===== src/rtl/fetch_queue.sv =====
// fetch_queue: PC-driven instruction fetch into a small valid/ready FIFO with flush support
module fetch_queue #(
    parameter int          DEPTH   = 2,
    parameter int          IMEM_AW = 10,
    parameter logic [31:0] PC_BASE = 32'h0000_3000
) (
    input  logic               clk,
    input  logic               reset,
    input  logic [31:0]        pc_in,
    input  logic               pc_valid,
    output logic               pc_accept,
    output logic               imem_en,
    output logic [IMEM_AW-1:0] imem_addr,
    input  logic [31:0]        imem_rdata,
    input  logic               flush,
    output logic               out_valid,
    input  logic               out_ready,
    output logic [31:0]        out_pc,
    output logic [31:0]        out_instr,
    output logic               out_err
);
    localparam int PW = $clog2(DEPTH);
    localparam logic [PW:0] FULL = (PW+1)'(DEPTH);

    logic [PW:0]   count_q, count_d, occ;
    logic [PW-1:0] wr_ptr_q, wr_ptr_d, rd_ptr_q, rd_ptr_d;
    logic          inflight_q, inflight_err_q, fault, pop, push;
    logic [31:0]   inflight_pc_q, off;
    logic [31:0]   pc_mem_q [DEPTH];
    logic [31:0]   instr_mem_q [DEPTH];
    logic [DEPTH-1:0] err_mem_q;

    assign off       = pc_in - PC_BASE;
    assign fault     = (|pc_in[1:0]) | (pc_in < PC_BASE) | (|(off >> (IMEM_AW + 2)));
    assign out_valid = count_q != '0;
    assign pop       = out_valid & out_ready;
    assign push      = inflight_q & ~flush & ~reset;
    // Slots already promised (stored + in flight) after this cycle's pop must leave room
    assign occ       = count_q + (PW+1)'(inflight_q) - (PW+1)'(pop);
    assign pc_accept = pc_valid & ~flush & ~reset & (occ < FULL);
    assign imem_en   = pc_accept;
    assign imem_addr = off[IMEM_AW+1:2];
    assign out_pc    = out_valid ? pc_mem_q[rd_ptr_q] : '0;
    assign out_instr = out_valid ? instr_mem_q[rd_ptr_q] : '0;
    assign out_err   = out_valid & err_mem_q[rd_ptr_q];

    // Next FIFO bookkeeping; flush empties the queue by snapping rd_ptr to wr_ptr
    always_comb begin
        count_d  = count_q + (PW+1)'(push) - (PW+1)'(pop);
        wr_ptr_d = push ? wr_ptr_q + 1'b1 : wr_ptr_q;
        rd_ptr_d = pop ? rd_ptr_q + 1'b1 : rd_ptr_q;
        if (flush) begin
            count_d  = '0;
            rd_ptr_d = wr_ptr_q;
        end
    end

    // Control state; the in-flight tag lives exactly one cycle after each accept
    always_ff @(posedge clk) begin
        if (reset) begin
            count_q        <= '0;
            wr_ptr_q       <= '0;
            rd_ptr_q       <= '0;
            inflight_q     <= 1'b0;
            inflight_pc_q  <= '0;
            inflight_err_q <= 1'b0;
        end else begin
            count_q    <= count_d;
            wr_ptr_q   <= wr_ptr_d;
            rd_ptr_q   <= rd_ptr_d;
            inflight_q <= pc_accept;
            if (pc_accept) begin
                inflight_pc_q  <= pc_in;
                inflight_err_q <= fault;
            end
        end
    end

    // Entry storage; faulting requests store a zero instruction instead of ROM data
    always_ff @(posedge clk) begin
        if (push) begin
            pc_mem_q[wr_ptr_q]    <= inflight_pc_q;
            instr_mem_q[wr_ptr_q] <= inflight_err_q ? '0 : imem_rdata;
            err_mem_q[wr_ptr_q]   <= inflight_err_q;
        end
    end
endmodule


===== config.mk =====
export PLATFORM = asap7
export DESIGN_NAME = fetch_queue
export DESIGN_NICKNAME = d
export VERILOG_FILES = /design/src/rtl/fetch_queue.sv
export SDC_FILE = /design/constraint.sdc
export NUM_CORES = 1
export LEC_CHECK = 0
export BUFFER_PORTS_ARGS = -buffer_cell BUFx2_ASAP7_75t_R
export CAP_MARGIN = 10
export CORE_MARGIN = 1.5
export CORE_UTILIZATION = 57
export CORNER = WC
export DETAILED_ROUTE_END_ITERATION = 8
export GPL_TIMING_DRIVEN = 1
export PLACE_DENSITY = 0.82
export SYNTH_ARGS = -nofsm -noshare
export SYNTH_HDL_FRONTEND = slang
export SYNTH_SLANG_ARGS = --single-unit

===== constraint.sdc =====
# times in ps, capacitances in fF
create_clock -name clk -period 430 [get_ports clk]
set_input_delay 43 -clock clk [delete_from_list [all_inputs] [get_ports clk]]
set_output_delay 43 -clock clk [all_outputs]
set_load 0.5 [all_outputs]

===== asap7_excerpts/config.mk =====
# Some lines of asap7/config.mk
# The design's config.mk overrides what is set with ?=.
export DONT_USE_CELLS          = *x1p*_ASAP7* *xp*_ASAP7*
export DONT_USE_CELLS          += SDF* ICG*
export PLACE_DENSITY ?= 0.60
export MIN_ROUTING_LAYER       ?= M2
export MIN_CLK_ROUTING_LAYER   ?= M4
export MAX_ROUTING_LAYER       ?= M7

===== asap7_excerpts/tech.lef =====
# Some lines of asap7/lef/asap7_tech_1x_201209.lef
LAYER M1
  TYPE ROUTING ;
  DIRECTION VERTICAL ;
  PITCH 0.036 ;
  WIDTH 0.018 ;
END M1
LAYER M2
  TYPE ROUTING ;
  DIRECTION HORIZONTAL ;
  WIDTH 0.018 ;
  PITCH 0.045 0.036 ;
END M2
LAYER M3
  TYPE ROUTING ;
  DIRECTION VERTICAL ;
  PITCH 0.036 ;
  WIDTH 0.018 ;
END M3
LAYER M4
  TYPE ROUTING ;
  DIRECTION HORIZONTAL ;
  PITCH 0.048 ;
  WIDTH 0.024 ;
END M4
LAYER M5
  TYPE ROUTING ;
  DIRECTION VERTICAL ;
  PITCH 0.048 ;
  WIDTH 0.024 ;
END M5
LAYER M6
  TYPE ROUTING ;
  DIRECTION HORIZONTAL ;
  PITCH 0.064 ;
  WIDTH 0.032 ;
END M6
LAYER M7
  TYPE ROUTING ;
  DIRECTION VERTICAL ;
  PITCH 0.064 ;
  WIDTH 0.032 ;
  TYPE ROUTING ;
  DIRECTION VERTICAL ;
END M7
# Some lines of asap7/lef/asap7sc7p5t_28_R_1x_220121a.lef
SITE asap7sc7p5t
  CLASS CORE ;
  SIZE 0.054 BY 0.270 ;
END asap7sc7p5t

===== asap7_excerpts/setRC.tcl =====
# Some lines of asap7/setRC.tcl
# kohm/um and fF/um, for estimates until the routed wires are extracted.
set_layer_rc -layer M2 -resistance 4.62311E-02 -capacitance 1.84542E-01
set_layer_rc -layer M3 -resistance 3.63251E-02 -capacitance 1.53955E-01
set_layer_rc -layer M4 -resistance 2.03083E-02 -capacitance 1.89434E-01
set_layer_rc -layer M5 -resistance 1.93005E-02 -capacitance 1.71593E-01
set_layer_rc -layer M6 -resistance 1.18619E-02 -capacitance 1.76146E-01
set_layer_rc -layer M7 -resistance 1.25311E-02 -capacitance 1.47030E-01
set_wire_rc -signal -resistance 3.23151E-02 -capacitance 1.73323E-01
set_wire_rc -clock -resistance 5.13971E-02 -capacitance 1.44549E-01

===== asap7_excerpts/cells.lib =====
/* An excerpt, not the whole library; the values are those that the flow read. It holds, for a
   selection of cell families, the type with the most instances after synthesis (run 1). It also
   covers part of the worst setup path after layout (run 1). Delay tables are given for some arcs of
   that path, cut to the rows and columns near its slews and loads. Of an arc's conditions, only
   those that set its delay on the path are kept. All files have the units and conditions of the
   first. Everything else is left out. */
/* asap7/lib/NLDM/asap7sc7p5t_AO_RVT_SS_nldm_211120.lib.gz */
library (asap7sc7p5t_AO_RVT_SS_nldm_211120) {
  delay_model : table_lookup;
  capacitive_load_unit (1,ff);
  leakage_power_unit : "1pW";
  time_unit : "1ps";
  voltage_unit : "1V";
  input_threshold_pct_fall : 50;
  input_threshold_pct_rise : 50;
  nom_temperature : 100;
  nom_voltage : 0.63;
  output_threshold_pct_fall : 50;
  output_threshold_pct_rise : 50;
  slew_lower_threshold_pct_fall : 10;
  slew_lower_threshold_pct_rise : 10;
  slew_upper_threshold_pct_fall : 90;
  slew_upper_threshold_pct_rise : 90;
  operating_conditions (PVT_0P63V_100C) {
    process : 1;
    temperature : 100;
    voltage : 0.63;
  }
  lu_table_template (delay_template_7x7_x1) {
    variable_1 : input_net_transition;
    variable_2 : total_output_net_capacitance;
  }
  cell (AO221x1_ASAP7_75t_R) {
    area : 0.1458;
    pin (Y) {
      direction : output;
      function : "(A1 * A2) + (B1 * B2) + (C)";
      timing () {
        related_pin : "C";
        timing_sense : positive_unate;
        timing_type : combinational;
        when : "(A1 * !A2 * B1 * !B2)";
        cell_fall (delay_template_7x7_x1) {
          index_1 ("10, 20");
          index_2 ("1.44, 2.88, 5.76, 11.52");
          values ( \
            "51.2952, 60.3548, 75.8818, 104.581", \
            "53.4969, 62.5718, 78.1235, 106.804" \
          );
        }
      }
    }
    pin (A1) {
      direction : input;
      capacitance : 0.437155;
    }
    pin (A2) {
      direction : input;
      capacitance : 0.404668;
    }
    pin (B1) {
      direction : input;
      capacitance : 0.483656;
    }
    pin (B2) {
      direction : input;
      capacitance : 0.451061;
    }
    pin (C) {
      direction : input;
      capacitance : 0.447895;
    }
  }
}
/* asap7/lib/NLDM/asap7sc7p5t_INVBUF_RVT_SS_nldm_220122.lib.gz */
library (asap7sc7p5t_INVBUF_RVT_SS_nldm_211120) {
  lu_table_template (delay_template_7x7_x1) {
    variable_1 : input_net_transition;
    variable_2 : total_output_net_capacitance;
  }
  cell (BUFx2_ASAP7_75t_R) {
    area : 0.0729;
    leakage_power () {
      value : 1885.9;
    }
    pin (Y) {
      direction : output;
      function : "A";
    }
    pin (A) {
      direction : input;
      capacitance : 0.5065;
    }
  }
  cell (BUFx6f_ASAP7_75t_R) {
    area : 0.1458;
    pin (Y) {
      direction : output;
      function : "A";
      timing () {
        related_pin : "A";
        timing_sense : positive_unate;
        timing_type : combinational;
        cell_rise (delay_template_7x7_x1) {
          index_1 ("80, 160");
          index_2 ("11.52, 23.04");
          values ( \
            "52.7456, 65.4894", \
            "66.3618, 79.146" \
          );
        }
      }
    }
    pin (A) {
      direction : input;
      capacitance : 1.11924;
    }
  }
}
/* asap7/lib/NLDM/asap7sc7p5t_OA_RVT_SS_nldm_211120.lib.gz */
library (asap7sc7p5t_OA_RVT_SS_nldm_211120) {
  lu_table_template (delay_template_7x7_x1) {
    variable_1 : input_net_transition;
    variable_2 : total_output_net_capacitance;
  }
  cell (OA21x2_ASAP7_75t_R) {
    area : 0.10206;
    pin (Y) {
      direction : output;
      function : "(A1 * B) + (A2 * B)";
      timing () {
        related_pin : "A1";
        timing_sense : positive_unate;
        timing_type : combinational;
        cell_fall (delay_template_7x7_x1) {
          index_1 ("20, 40, 80, 160");
          index_2 ("1.44, 2.88");
          values ( \
            "39.8877, 45.1951", \
            "44.634, 49.9064", \
            "52.34, 57.9114", \
            "63.6196, 69.3167" \
          );
        }
      }
    }
    pin (A1) {
      direction : input;
      capacitance : 0.513005;
    }
    pin (A2) {
      direction : input;
      capacitance : 0.542924;
    }
    pin (B) {
      direction : input;
      capacitance : 0.531608;
    }
  }
}
/* asap7/lib/NLDM/asap7sc7p5t_SEQ_RVT_SS_nldm_220123.lib */
library (asap7sc7p5t_SEQ_RVT_SS_nldm_220123) {
  lu_table_template (delay_template_7x7) {
    variable_1 : input_net_transition;
    variable_2 : total_output_net_capacitance;
  }
  cell (DFFHQNx1_ASAP7_75t_R) {
    area : 0.2916;
    leakage_power () {
      value : 3148.24;
    }
    pin (QN) {
      direction : output;
      function : "IQN";
      timing () {
        related_pin : "CLK";
        timing_sense : non_unate;
        timing_type : rising_edge;
        cell_fall (delay_template_7x7) {
          index_1 ("20, 40, 80");
          index_2 ("1.44, 2.88, 5.76");
          values ( \
            "82.6789, 95.7604, 114.813", \
            "89.5065, 102.591, 121.647", \
            "100.137, 113.216, 132.27" \
          );
        }
      }
    }
    pin (CLK) {
      direction : input;
      capacitance : 0.446638;
    }
    pin (D) {
      direction : input;
      capacitance : 0.524726;
    }
    ff (IQN,IQNN) {
      clocked_on : "CLK";
      next_state : "!D";
    }
  }
}
/* asap7/lib/NLDM/asap7sc7p5t_SIMPLE_RVT_SS_nldm_211120.lib.gz */
library (asap7sc7p5t_SIMPLE_RVT_SS_nldm_211120) {
  lu_table_template (delay_template_7x7_x1) {
    variable_1 : input_net_transition;
    variable_2 : total_output_net_capacitance;
  }
  cell (NAND2x1_ASAP7_75t_R) {
    area : 0.08748;
    leakage_power () {
      value : 1019.9;
    }
    pin (Y) {
      direction : output;
      function : "(!A) + (!B)";
    }
    pin (A) {
      direction : input;
      capacitance : 0.924899;
    }
    pin (B) {
      direction : input;
      capacitance : 0.924444;
    }
  }
  cell (NAND3x2_ASAP7_75t_R) {
    area : 0.2916;
    pin (Y) {
      direction : output;
      function : "(!A) + (!B) + (!C)";
      timing () {
        related_pin : "B";
        timing_sense : negative_unate;
        timing_type : combinational;
        cell_rise (delay_template_7x7_x1) {
          index_1 ("40, 80");
          index_2 ("1.44, 2.88");
          values ( \
            "30.3091, 35.4245", \
            "40.782, 47.8488" \
          );
        }
      }
    }
    pin (A) {
      direction : input;
      capacitance : 2.46724;
    }
    pin (B) {
      direction : input;
      capacitance : 2.40927;
    }
    pin (C) {
      direction : input;
      capacitance : 2.20627;
    }
  }
}

# Cells and area after synthesis (run 1), for the excerpt's cell types

Instances and area:

| cell             | count | total area (µm²) |
|---|---|---|
| DFFHQNx1         | 169   | 49.280 |
| BUFx2            | 138   | 10.060 |
| NAND2x1          | 134   | 11.722 |
| OA21x2           | 35    | 3.572 |
| BUFx6f           | 4     | 0.583 |
| NAND3x2          | 1     | 0.292 |
| AO221x1          | 1     | 0.146 |
| other types (19) | 462   | 40.503 |
| total            | 944   | 116.159 |

# Slew, load and delay along the final worst setup path (run 1)

Extracted parasitics: loads include the wires, and delays are computed at the effective capacitance, not at the whole load.

Path type: register to register
Launch clock arrival: 123.5 ps

Arc by arc:

| cell     | arc       | transitions  | input wire delay (ps) | slew at the input (ps) | fanout | load capacitance (fF) | arc delay (ps) | output arrival (ps) |
|---|---|---|---|---|---|---|---|---|
| DFFHQNx1 | CLK -> QN | rise -> fall | 0.0                   | 23.8                   | 5      | 4.67                  | 108.7          | 232.2 |
| OA21x2   | A1 -> Y   | fall -> fall | 0.2                   | 75.0                   | 1      | 0.61                  | 48.2           | 280.6 |
| AO221x1  | C -> Y    | fall -> fall | 0.0                   | 15.3                   | 2      | 2.98                  | 62.0           | 342.7 |
| NAND3x2  | B -> Y    | fall -> rise | 0.2                   | 42.2                   | 2      | 2.68                  | 35.3           | 378.2 |
| BUFx2    | A -> Y    | rise -> rise | 0.1                   | 44.9                   | 12     | 11.08                 | 69.4           | 447.7 |
| BUFx6f   | A -> Y    | rise -> rise | 0.9                   | 88.2                   | 21     | 17.25                 | 58.0           | 506.6 |
| NAND2x1  | B -> Y    | rise -> fall | 6.2                   | 55.2                   | 1      | 0.49                  | 17.6           | 530.5 |
| OA211x2  | B -> Y    | fall -> fall | 0.0                   | 19.3                   | 1      | 0.62                  | 53.8           | 584.3 |

Data arrival time: 584.3 ps
Required time: 545.5 ps
Path slack: -38.8 ps

==> summary.txt, run 1 <==
Outcome
  – Status: finished with violations
  – Failing checks: setup timing

Final layout
  – Area Growth Syn to Fin: 16.2%
  – Most frequent cells in the layout: 287 x BUFx2, 167 x DFFHQNx1, 133 x NAND2x1
  – N_diodes: 0
  – Post-route cell area: 135 sq um
  – Final Util: 67.4%
  – Total Nets Final: 1163
  – Filler cells: 945
  – Share of layout cells above drive strength 1: 46.9%
  – Most common cell after layout, fill and taps aside: BUFx2

Pwr
  – Static Leak: 1860 nW
  – Comb pwr share: 13.6%
  – PD cells: 7180 nW/um^2
  – NetSw: 0.000229 W
  – Sw frac: 23.6%
  – Internal: 0.000738 W
  – VDD IR max: 3110 uV
  – Clock power frac: 36.6%
  – Seq pwr share: 49.8%

Clock tree
  – Clock slew at reported path FFs: 25 ps
  – Root buffer cell: BUFx4
  – Buffer depth of the longest clock path: 2
  – Htree depth: 4
  – Clock sink total: 169
  – Total CTS buffers: 17
  – CTS tree: built
  – Clk Latency, worst-skew pair: 125 ps

Synthesis
  – Synthesis-stage register bit count: 169
  – Top area cells in the synthesized netlist: DFFHQNx1 42%, NAND2x1 10%, OA211x2 9.8%
  – Netlist cell types: 26
  – Post-Synthesis Cells: 944
  – Cell area after synthesis: 116 sq um
  – Syn Area/Cell: 0.123 sq um
  – Synthesized Nets: 1013
  – Post-synthesis async set-or-reset flop share: 0%
  – Top cell type by total area after synthesis: DFFHQNx1
  – Yosys top cell area share: 42.4%
  – Synthesis Warnings: 1
  – Main synth FF type: DFFHQNx1
  – Register area share after synthesis: 42.4%

Place
  – HPWL after DPL: 1460 um
  – IO Port Bufs: 146
  – DP Area: 118 sq um
  – Final Wtd Congestion: 0.529

STA
  – Skew final: 8.36 ps
  – Fmax: 2130 MHz
  – Number of setup violations in the final report: 97
  – Final number of max-transition violations: 0
  – Final hold violations: 0
  – Final setup TNS: -3023 ps
  – Rel. slew slack: 53.8%
  – Fin crit share: 109%
  – Fin crit period: 469 ps
  – Worst Tran Pin Value: 148 ps
  – PnR worst setup slack: -38.8 ps
  – Unrepaired setup endpoints after global routing: yes

Die
  – Die area: 298 sq um
  – Initial core utilization: 58.0%
  – Ports: 147
  – Core region area: 200 sq um
  – Die height: 17.3 um
  – Chip Width: 17.3 um
  – Row count: 52

Global routing
  – Largest net degree at the start of global routing: 49
  – First-pass GRT wire length: 3700 um
  – Total GRT Usage: 9.33%
  – Total global routing overflow: 0
  – Vias in the first global route: 7630

Setup path
  – Critical Path Fanout Max: 21
  – R2R depth: 7
  – Nature of the critical path startpoint: register
  – CP Data Required Time: 546 ps
  – Arr. time, crit path: 584 ps
  – Crit path kind: reg2reg
  – CP endpoint kind: register

Detailed routing
  – DRT Pass-1 Iters: 4
  – Via count: 8138
  – DRT iter0 DRCs: 172
  – Wire per inst: 1.90 um
  – Total detailed-routing wirelength: 2300 um
  – Via density: 6.72
  – Remaining DRCs: 0
  – Antenna Violating Nets Remaining: 0

Min path
  – Hold path depth: 5
  – HP Class: in2reg

Run
  – Max_cap viols: 0
[path summary, 6_finish.rpt]
check	start	to	slack [ps]
worst max-delay path	count_q[0]	inflight_pc_q[8]	-39
worst min-delay path	imem_rdata[12]	instr_mem_q[1][12]	21
worst max register to register	count_q[0]	inflight_pc_q[8]	-39
worst min register to register	pc_mem_q[0][1]	pc_mem_q[0][1]	81
[critical path, stage by stage (launching register included)]
cell,delay (ps)
DFFHQNx1,109
OA21x2,48
AO221x1,62
NAND3x2,35
BUFx2,69
BUFx6f,58
NAND2x1,18
OA211x2,54
[cell usage after synthesis (2+ instances only)]
cell type  instances
BUFx6f             4
AOI21x1           33
AO21x1            66
OA211x2           98
NOR2x1             4
OR3x1              5
XNOR2x2            2
INVx1            104
AND2x2            37
OR5x1              2
AND3x1            67
OA21x2            35
OR4x1              5
BUFx4f             3
NAND2x1          134
BUFx2            138
DFFHQNx1         169
BUFx3             30
[flip-flops by register name (all words and copies together), names as in the netlist, named ones only]
register        count
inflight_q          1
err_mem_q           2
pc_mem_q           64
count_q             2
wr_ptr_q            1
instr_mem_q        64
inflight_err_q      1
inflight_pc_q      32
rd_ptr_q            1
[area by class of cell]
| cell class | count | area, sq um | share of cell area, % |
|---|---|---|---|
| Clock buffer | 24 | 5.26 | 3.90 |
| Sequential cell | 169 | 49.3 | 36.6 |
| Clock inverter | 8 | 0.787 | 0.583 |
| Inverter | 104 | 4.56 | 3.38 |
| Timing Repair Buffer | 308 | 23.6 | 17.5 |
| Multi-Input combinational cell | 494 | 48.3 | 35.8 |
| Tap cell | 104 | 3.03 | 2.25 |
[kinds of logic (layout without fill, tap and decap cells)]
family                   Yosys count  in the layout  synth area share (%)
buffers and inverters            281            444                  16.0
flip-flops                       169            169                  42.4
adder cells (fa/ha/maj)            1              1                 0.113
AND/OR/NAND/NOR                  256            256                  19.6
AO/OA/AOI/OAI                    234            234                  21.4
XOR/XNOR                           3              3                 0.427
[what timing repair did]
item / in CTS / in global routing
resized for setup: 10 / 2
hold buffers: 135 / 0
setup endpoints to repair: 67 / 98
setup buffers: 3 / 0
hold endpoints to repair: 101 / 0
pin swaps: 2 / 1
[layer usage]
metal  GRT usage (%)  vias to the layer above  share of wire, %  wire length, um
M7                 0                        -                 0                0
M6                 0                        0                 0                0
M5              2.69                        2               3.3               75
M4              3.09                       97                11              247
M3              18.6                      492                48             1100
M2              21.1                     4261                38              881
M1                 -                     3286                 -                -
[stage by stage]
stage	worst slack, ps	power [W]	hold slack, ps	instances
5_1_grt	-53.3	0.000993	13.6	1211
3_5_place_dp	13.8	0.000609	81.3	1041
3_3_place_gp	21.0	0.000606	80.4	1041
2_1_floorplan	23.4	0.000593	53.2	944
6_report	-38.8	0.000968	20.9	1211
4_1_cts	-37.7	0.000969	16.9	1211
[power by group through the flow]
stage	clock, W	sequential (W)	combinational [W]
after floorplan	0	0.000491	0.000103
after global placement	0	0.000494	0.000112
after detailed placement	0	0.000495	0.000114
after CTS	0.000356	0.000482	0.000131
after global routing	0.000368	0.000485	0.000140
final	0.000354	0.000482	0.000132
Note: power is estimated with default switching activity, not from simulation.
==> run 2, diff against run 1 <==
--- a/config.mk
+++ b/config.mk
@@ -7,12 +7,12 @@
 export LEC_CHECK = 0
 export BUFFER_PORTS_ARGS = -buffer_cell BUFx2_ASAP7_75t_R
 export CAP_MARGIN = 10
-export CORE_MARGIN = 1.5
 export CORE_UTILIZATION = 57
 export CORNER = WC
 export DETAILED_ROUTE_END_ITERATION = 8
 export GPL_TIMING_DRIVEN = 1
 export PLACE_DENSITY = 0.82
+export SETUP_SLACK_MARGIN = 5.0
 export SYNTH_ARGS = -nofsm -noshare
 export SYNTH_HDL_FRONTEND = slang
 export SYNTH_SLANG_ARGS = --single-unit
==> summary.txt, run 2 (same netlist as run 1, synthesis figures left out) <==
Detailed routing
  – Total detailed-routing wirelength: 2240 um (-2.6%)
  – DRT Pass-1 Iters: 4 (unchanged)
  – Antenna Violating Nets Remaining: 0 (unchanged)
  – Remaining DRCs: 0 (unchanged)
  – DRT iter0 DRCs: 217 (+26%)
  – WL M3: 1070 um (-2.6%)
  – Via density: 6.78 (+0.84%)
  – WL M2: 832 um (-5.6%)
  – M4 WL post-DR: 264 um (+6.9%)
  – Wire per inst: 1.84 um (-3.0%)
  – Via count: 8240 (+1.3%)

Min path
  – Hold path depth: 4 (-1)
  – Hold Crit Start: flush
  – HP Class: in2reg

Global routing
  – First-pass GRT wire length: 3560 um (-3.7%)
  – Total global routing overflow: 0 (unchanged)
  – Total GRT Usage: 10.2% (+0.86 points)
  – Largest net degree at the start of global routing: 58 (+18%)
  – Vias in the first global route: 7664 (+0.45%)

Clock tree
  – Clk Latency, worst-skew pair: 124 ps (about the same)
  – Clock sink total: 169 (unchanged)
  – Buffer depth of the longest clock path: 2 (unchanged)
  – Root buffer cell: BUFx4
  – Total CTS buffers: 17 (unchanged)
  – CTS tree: built
  – Clock slew at reported path FFs: 23 ps (about the same)
  – Htree depth: 4 (unchanged)

Pwr
  – Static Leak: 1860 nW (about the same)
  – VDD IR max: 3020 uV (-2.9%)
  – PD cells: 6790 nW/um^2 (-5.3%)
  – Final Power: 0.000917 W (-5.3%)

Setup path
  – CP peak stage delay: 97 ps (-12 ps)
  – Crit path cell chain: BUFx3, NAND2x1, BUFx6f, OA211x2, BUFx2
  – Crit path kind: reg2out
  – Arr. time, crit path: 436 ps (-148 ps)
  – Critical Path Fanout Max: 25 (+19%)
  – Worst r2r src: count_q[1]
  – Nature of the critical path startpoint: register
  – R2R depth: 7 (unchanged)
  – CP endpoint kind: primary output
  – R2R Path End: inflight_err_q
  – R2R setup slack: 6 ps (+45 ps)
  – CP Data Required Time: 387 ps (-159 ps)
  – Critical path's slowest cell: DFFHQNx1
  – Worst Path Buf+Inv: 3 (+1)
  – Critical path's top delay family: buffers and inverters

Place
  – Final Wtd Congestion: 0.549 (+3.7%)
  – HPWL after DPL: 1390 um (-5.0%)
  – DP Area: 118 sq um (about the same)
  – DP Worst Slack: 34.5 ps (+20.7 ps)
  – IO Port Bufs: 146 (unchanged)

STA
  – Rel. slew slack: 52.8% (-1.0 points)
  – Final number of max-transition violations: 0 (unchanged)
  – Fmax: 2090 MHz (-2.2%)
  – PnR worst setup slack: -49.4 ps (-10.6 ps)
  – Final setup TNS: -3038 ps (-14.3 ps)
  – Fin crit period: 479 ps (+10.6 ps)
  – Fin crit share: 111% (+2.5 points)
  – Number of setup violations in the final report: 68 (-30%)
  – Worst Tran Pin Value: 151 ps (+3.19 ps)
  – Unrepaired setup endpoints after global routing: yes
  – Skew final: 9.31 ps (+0.953 ps)
  – Final hold violations: 0 (unchanged)

Final layout
  – Total Nets Final: 1168 (+0.43%)
  – N_diodes: 0 (unchanged)
  – Area Growth Syn to Fin: 16.2% (about the same)
  – Share of layout cells above drive strength 1: 47.0% (+0.15 points)
  – Post-route cell area: 135 sq um (about the same)
  – Most frequent cells in the layout: 288 x BUFx2, 167 x DFFHQNx1, 134 x NAND2x1
  – Most common cell after layout, fill and taps aside: BUFx2
  – Regs by FF count: instr_mem_q: 64 flops, pc_mem_q: 64 flops, inflight_pc_q: 32 flops

Die
  – Die area: 265 sq um (-11%)
  – Die height: 16.3 um (-5.8%)
  – Core region area: 199 sq um (-0.38%)
  – Chip Width: 16.3 um (-5.8%)
  – Ports: 147 (unchanged)
  – Initial core utilization: 58.3% (+0.22 points)
  – Row count: 52 (unchanged)

Outcome
  – Failing checks: setup timing
  – Status: finished with violations

Run
  – Max_cap viols: 0 (unchanged)
## run 2: changes by cell type in the layout (fill, tap and decap cells not counted), sizes merged
cell	before	now
BUF	332	338
CKINVDC	0	1
INV	112	110
## run 2: worst max-delay path by stage
stage | cells after the start | from | end
2_1_floorplan | 7 | count_q[0] | inflight_pc_q[24]
3_3_place_gp | 6 | count_q[0] | inflight_pc_q[6]
3_5_place_dp | 6 | count_q[0] | inflight_pc_q[5]
4_1_cts | 5 | count_q[0] | out_pc[13]
5_1_grt | 5 | count_q[0] | out_instr[29]
6_report | 5 | count_q[0] | out_instr[17]
## run 2: cell type report
class	count	area (sq um)
tap	104	3.03
inverter	104	4.58
clock buffer	25	4.30
clock inverter	7	0.889
sequential	169	49.3
fill	955	64.4
timing repair buffer	313	24.6
multi-input combinational	494	48.3
## run 2: worst min-delay path: cells and delay by family
family,cells,cell delay (ps)
buffers and inverters,2,56
AOI/OAI and AO/OA,1,36
and+or+nand+nor,1,21
## run 2: metrics by stage
stage	instances	hold WS (ps)	utilization [%]
after floorplan	944	53.2	-
after global placement	1040	80.6	59.4
after detailed placement	1040	81.4	59.4
after CTS	1210	0.126	67.2
after global routing	1216	11.8	67.7
final	1216	14.4	67.7
## run 2: power by group
group	internal, W	switching (W)	total (W)
logic	0.0000799	0.0000525	0.000134
clock network	0.000165	0.000137	0.000302
registers	0.000448	0.0000338	0.000482
## run 2: repair_timing
action / in CTS / in global routing
resized for setup: 14 / 14
hold endpoints to repair: 101 / 3
setup endpoints to repair: 68 / 96
pin swaps: 1 / 0
setup buffers: 4 / 1
cloned: 0 / 3
hold buffers: 134 / 3
## run 2: routing by layer
metal / track usage (%) / share of wire [%]
M5: 2.80 / 3.3
M4: 3.50 / 12
M6: 0 / 0
M7: 0 / 0
M2: 22.9 / 37
M3: 20.5 / 48
==> run 3, diff against run 2 <==
--- a/config.mk
+++ b/config.mk
@@ -7,11 +7,12 @@
 export LEC_CHECK = 0
 export BUFFER_PORTS_ARGS = -buffer_cell BUFx2_ASAP7_75t_R
 export CAP_MARGIN = 10
-export CORE_UTILIZATION = 57
+export CORE_UTILIZATION = 59
 export CORNER = WC
+export CTS_BUF_LIST = BUFx4_ASAP7_75t_R BUFx8_ASAP7_75t_R
 export DETAILED_ROUTE_END_ITERATION = 8
 export GPL_TIMING_DRIVEN = 1
-export PLACE_DENSITY = 0.82
+export PLACE_DENSITY = 0.84
 export SETUP_SLACK_MARGIN = 5.0
 export SYNTH_ARGS = -nofsm -noshare
 export SYNTH_HDL_FRONTEND = slang
==> summary.txt, run 3 (same netlist as run 1, synthesis figures left out) <==
Final layout
  – Total Nets Final: 1156 (-1.0%)
  – Area Growth Syn to Fin: 15.9%
  – Most common cell after layout, fill and taps aside: BUFx2
  – Most frequent cells in the layout: 223 x BUFx2, 167 x DFFHQNx1, 132 x NAND2x1
  – Regs by FF count: instr_mem_q: 64 flops, pc_mem_q: 64 flops, inflight_pc_q: 32 flops
  – Register area: 49.3 sq um (about the same)
  – Share of layout cells above drive strength 1: 46.6% (-0.44 points)
  – N_diodes: 0 (unchanged)
  – Filler cells: 908 (-4.9%)
  – Multi-input gate area: 48.4 sq um (+0.24%)

Setup path
  – Crit path kind: reg2out
  – Critical Path Fanout Max: 50 (+100%)
  – Nature of the critical path startpoint: register
  – Arr. time, crit path: 414 ps (-22 ps)
  – CP endpoint kind: primary output
  – R2R setup slack: 3 ps (-3 ps)
  – CP Data Required Time: 387 ps (about the same)

Place
  – IO Port Bufs: 146 (unchanged)
  – HPWL after DPL: 1390 um (+0.24%)
  – DP Worst Slack: 9.58 ps (-24.9 ps)
  – Final Wtd Congestion: 0.533 (-2.9%)

Die
  – Die area: 257 sq um (-3.0%)
  – Row count: 51 (-1.9%)
  – Initial core utilization: 60.3% (+2.1 points)
  – Ports: 147 (unchanged)
  – Chip Width: 16.0 um (-1.5%)
  – Core region area: 193 sq um (-3.4%)
  – Die height: 16.0 um (-1.5%)

Pwr
  – VDD IR max: 2850 uV (-5.5%)
  – PD cells: 6440 nW/um^2 (-5.2%)
  – Final Power: 0.000867 W (-5.5%)
  – Static Leak: 1910 nW (+2.7%)

Global routing
  – Total global routing overflow: 0 (unchanged)
  – Largest net degree at the start of global routing: 53 (-8.6%)
  – First-pass GRT wire length: 3460 um (-2.9%)
  – Total GRT Usage: 10.2% (-0.026 points)
  – Vias in the first global route: 7412 (-3.3%)

Detailed routing
  – Antenna Violating Nets Remaining: 0 (unchanged)
  – WL M3: 1070 um (+0.37%)
  – Remaining DRCs: 0 (unchanged)
  – DRT Pass-1 Iters: 4 (unchanged)
  – DRT iter0 DRCs: 248 (+14%)
  – WL M2: 827 um (-0.60%)
  – Wire per inst: 1.84 um (-0.20%)
  – Via count: 8048 (-2.3%)
  – M4 WL post-DR: 220 um (-17%)
  – Via density: 6.70 (-1.1%)
  – Total detailed-routing wirelength: 2210 um (-1.4%)

Clock tree
  – Htree depth: 4 (unchanged)
  – Root buffer cell: BUFx4
  – Clock slew at reported path FFs: 30 ps (+6 ps)
  – Buffer depth of the longest clock path: 2 (unchanged)
  – Clock sink total: 169 (unchanged)
  – Total CTS buffers: 17 (unchanged)
  – CTS tree: built
  – Clk Latency, worst-skew pair: 115 ps (-9 ps)

Outcome
  – Status: finished with violations
  – Failing checks: setup timing

STA
  – PnR worst setup slack: -27.0 ps (+22.4 ps)
  – Fin crit share: 106% (-5.2 points)
  – Final hold violations: 0 (unchanged)
  – Worst Tran Pin Value: 156 ps (+5.22 ps)
  – Fmax: 2190 MHz (+4.9%)
  – Fin crit period: 457 ps (-22.4 ps)
  – Unrepaired setup endpoints after global routing: yes
  – Rel. slew slack: 51.1% (-1.6 points)
  – Number of setup violations in the final report: 67 (-1.5%)
  – Fin Hold WS: 6.08 ps (-8.34 ps)
  – Skew final: 8.15 ps (-1.16 ps)
  – Final setup TNS: -1317 ps (+1721 ps)
  – Final number of max-transition violations: 0 (unchanged)

Run
  – Max_cap viols: 0 (unchanged)

Min path
  – HP Class: in2reg
==> run 3: worst max-delay path: stages (launching register included) <==
cell and delay, ps:
DFFHQNx1 103, NAND2x1 32, BUFx10 57, OA211x2 68
BUFx3 29
==> run 3: layout make-up <==
cell class,instances,area share (%)
Clock buffer,19,2.36
Timing Repair Buffer,301,18.7
Sequential cell,169,36.7
Tap cell,102,2.21
Clock inverter,12,0.693
Inverter,104,3.39
Multi-Input combinational cell,494,36.0
==> run 3: path summary, 6_finish.rpt <==
check                           cells after the start           start                  to
worst max-delay path                                4      count_q[0]       out_instr[10]
worst min-delay path                                4  imem_rdata[10]  instr_mem_q[1][10]
worst min register to register                      1  pc_mem_q[0][9]      pc_mem_q[0][9]
worst max register to register                      8      count_q[0]    inflight_pc_q[5]
==> run 3: metal layers <==
metal | global-route usage [%] | share of wire [%]
M3 | 20.4 | 49
M4 | 2.75 | 10
M5 | 3.36 | 3.9
M2 | 23.0 | 37
M6 | 0 | 0
M7 | 0 | 0
==> run 3: through the flow <==
step	instance area, sq um	util (%)	instances
CTS	130	67.5	1155
global route	135	69.9	1201
finish	135	69.9	1201
detailed placement	119	61.5	1041
floorplan	116	-	944
global placement	119	61.5	1041
==> run 3: repair_timing <==
action / 4_1_cts / 5_1_grt
hold endpoints to repair: 101 / 55
endpoints found under the setup margin: 74 / 100
setup buffers: 8 / 2
hold buffers: 75 / 44
pin swaps: 1 / 0
gates cloned: 0 / 0
gates resized for setup: 58 / 34
==> run 3: power by group <==
group	internal [W]	total [W]	switching [W]	leakage, nW
sequential	0.000447	0.000482	0.0000342	473
combinational	0.0000802	0.000134	0.0000522	1360
clock	0.000120	0.000251	0.000131	73.5
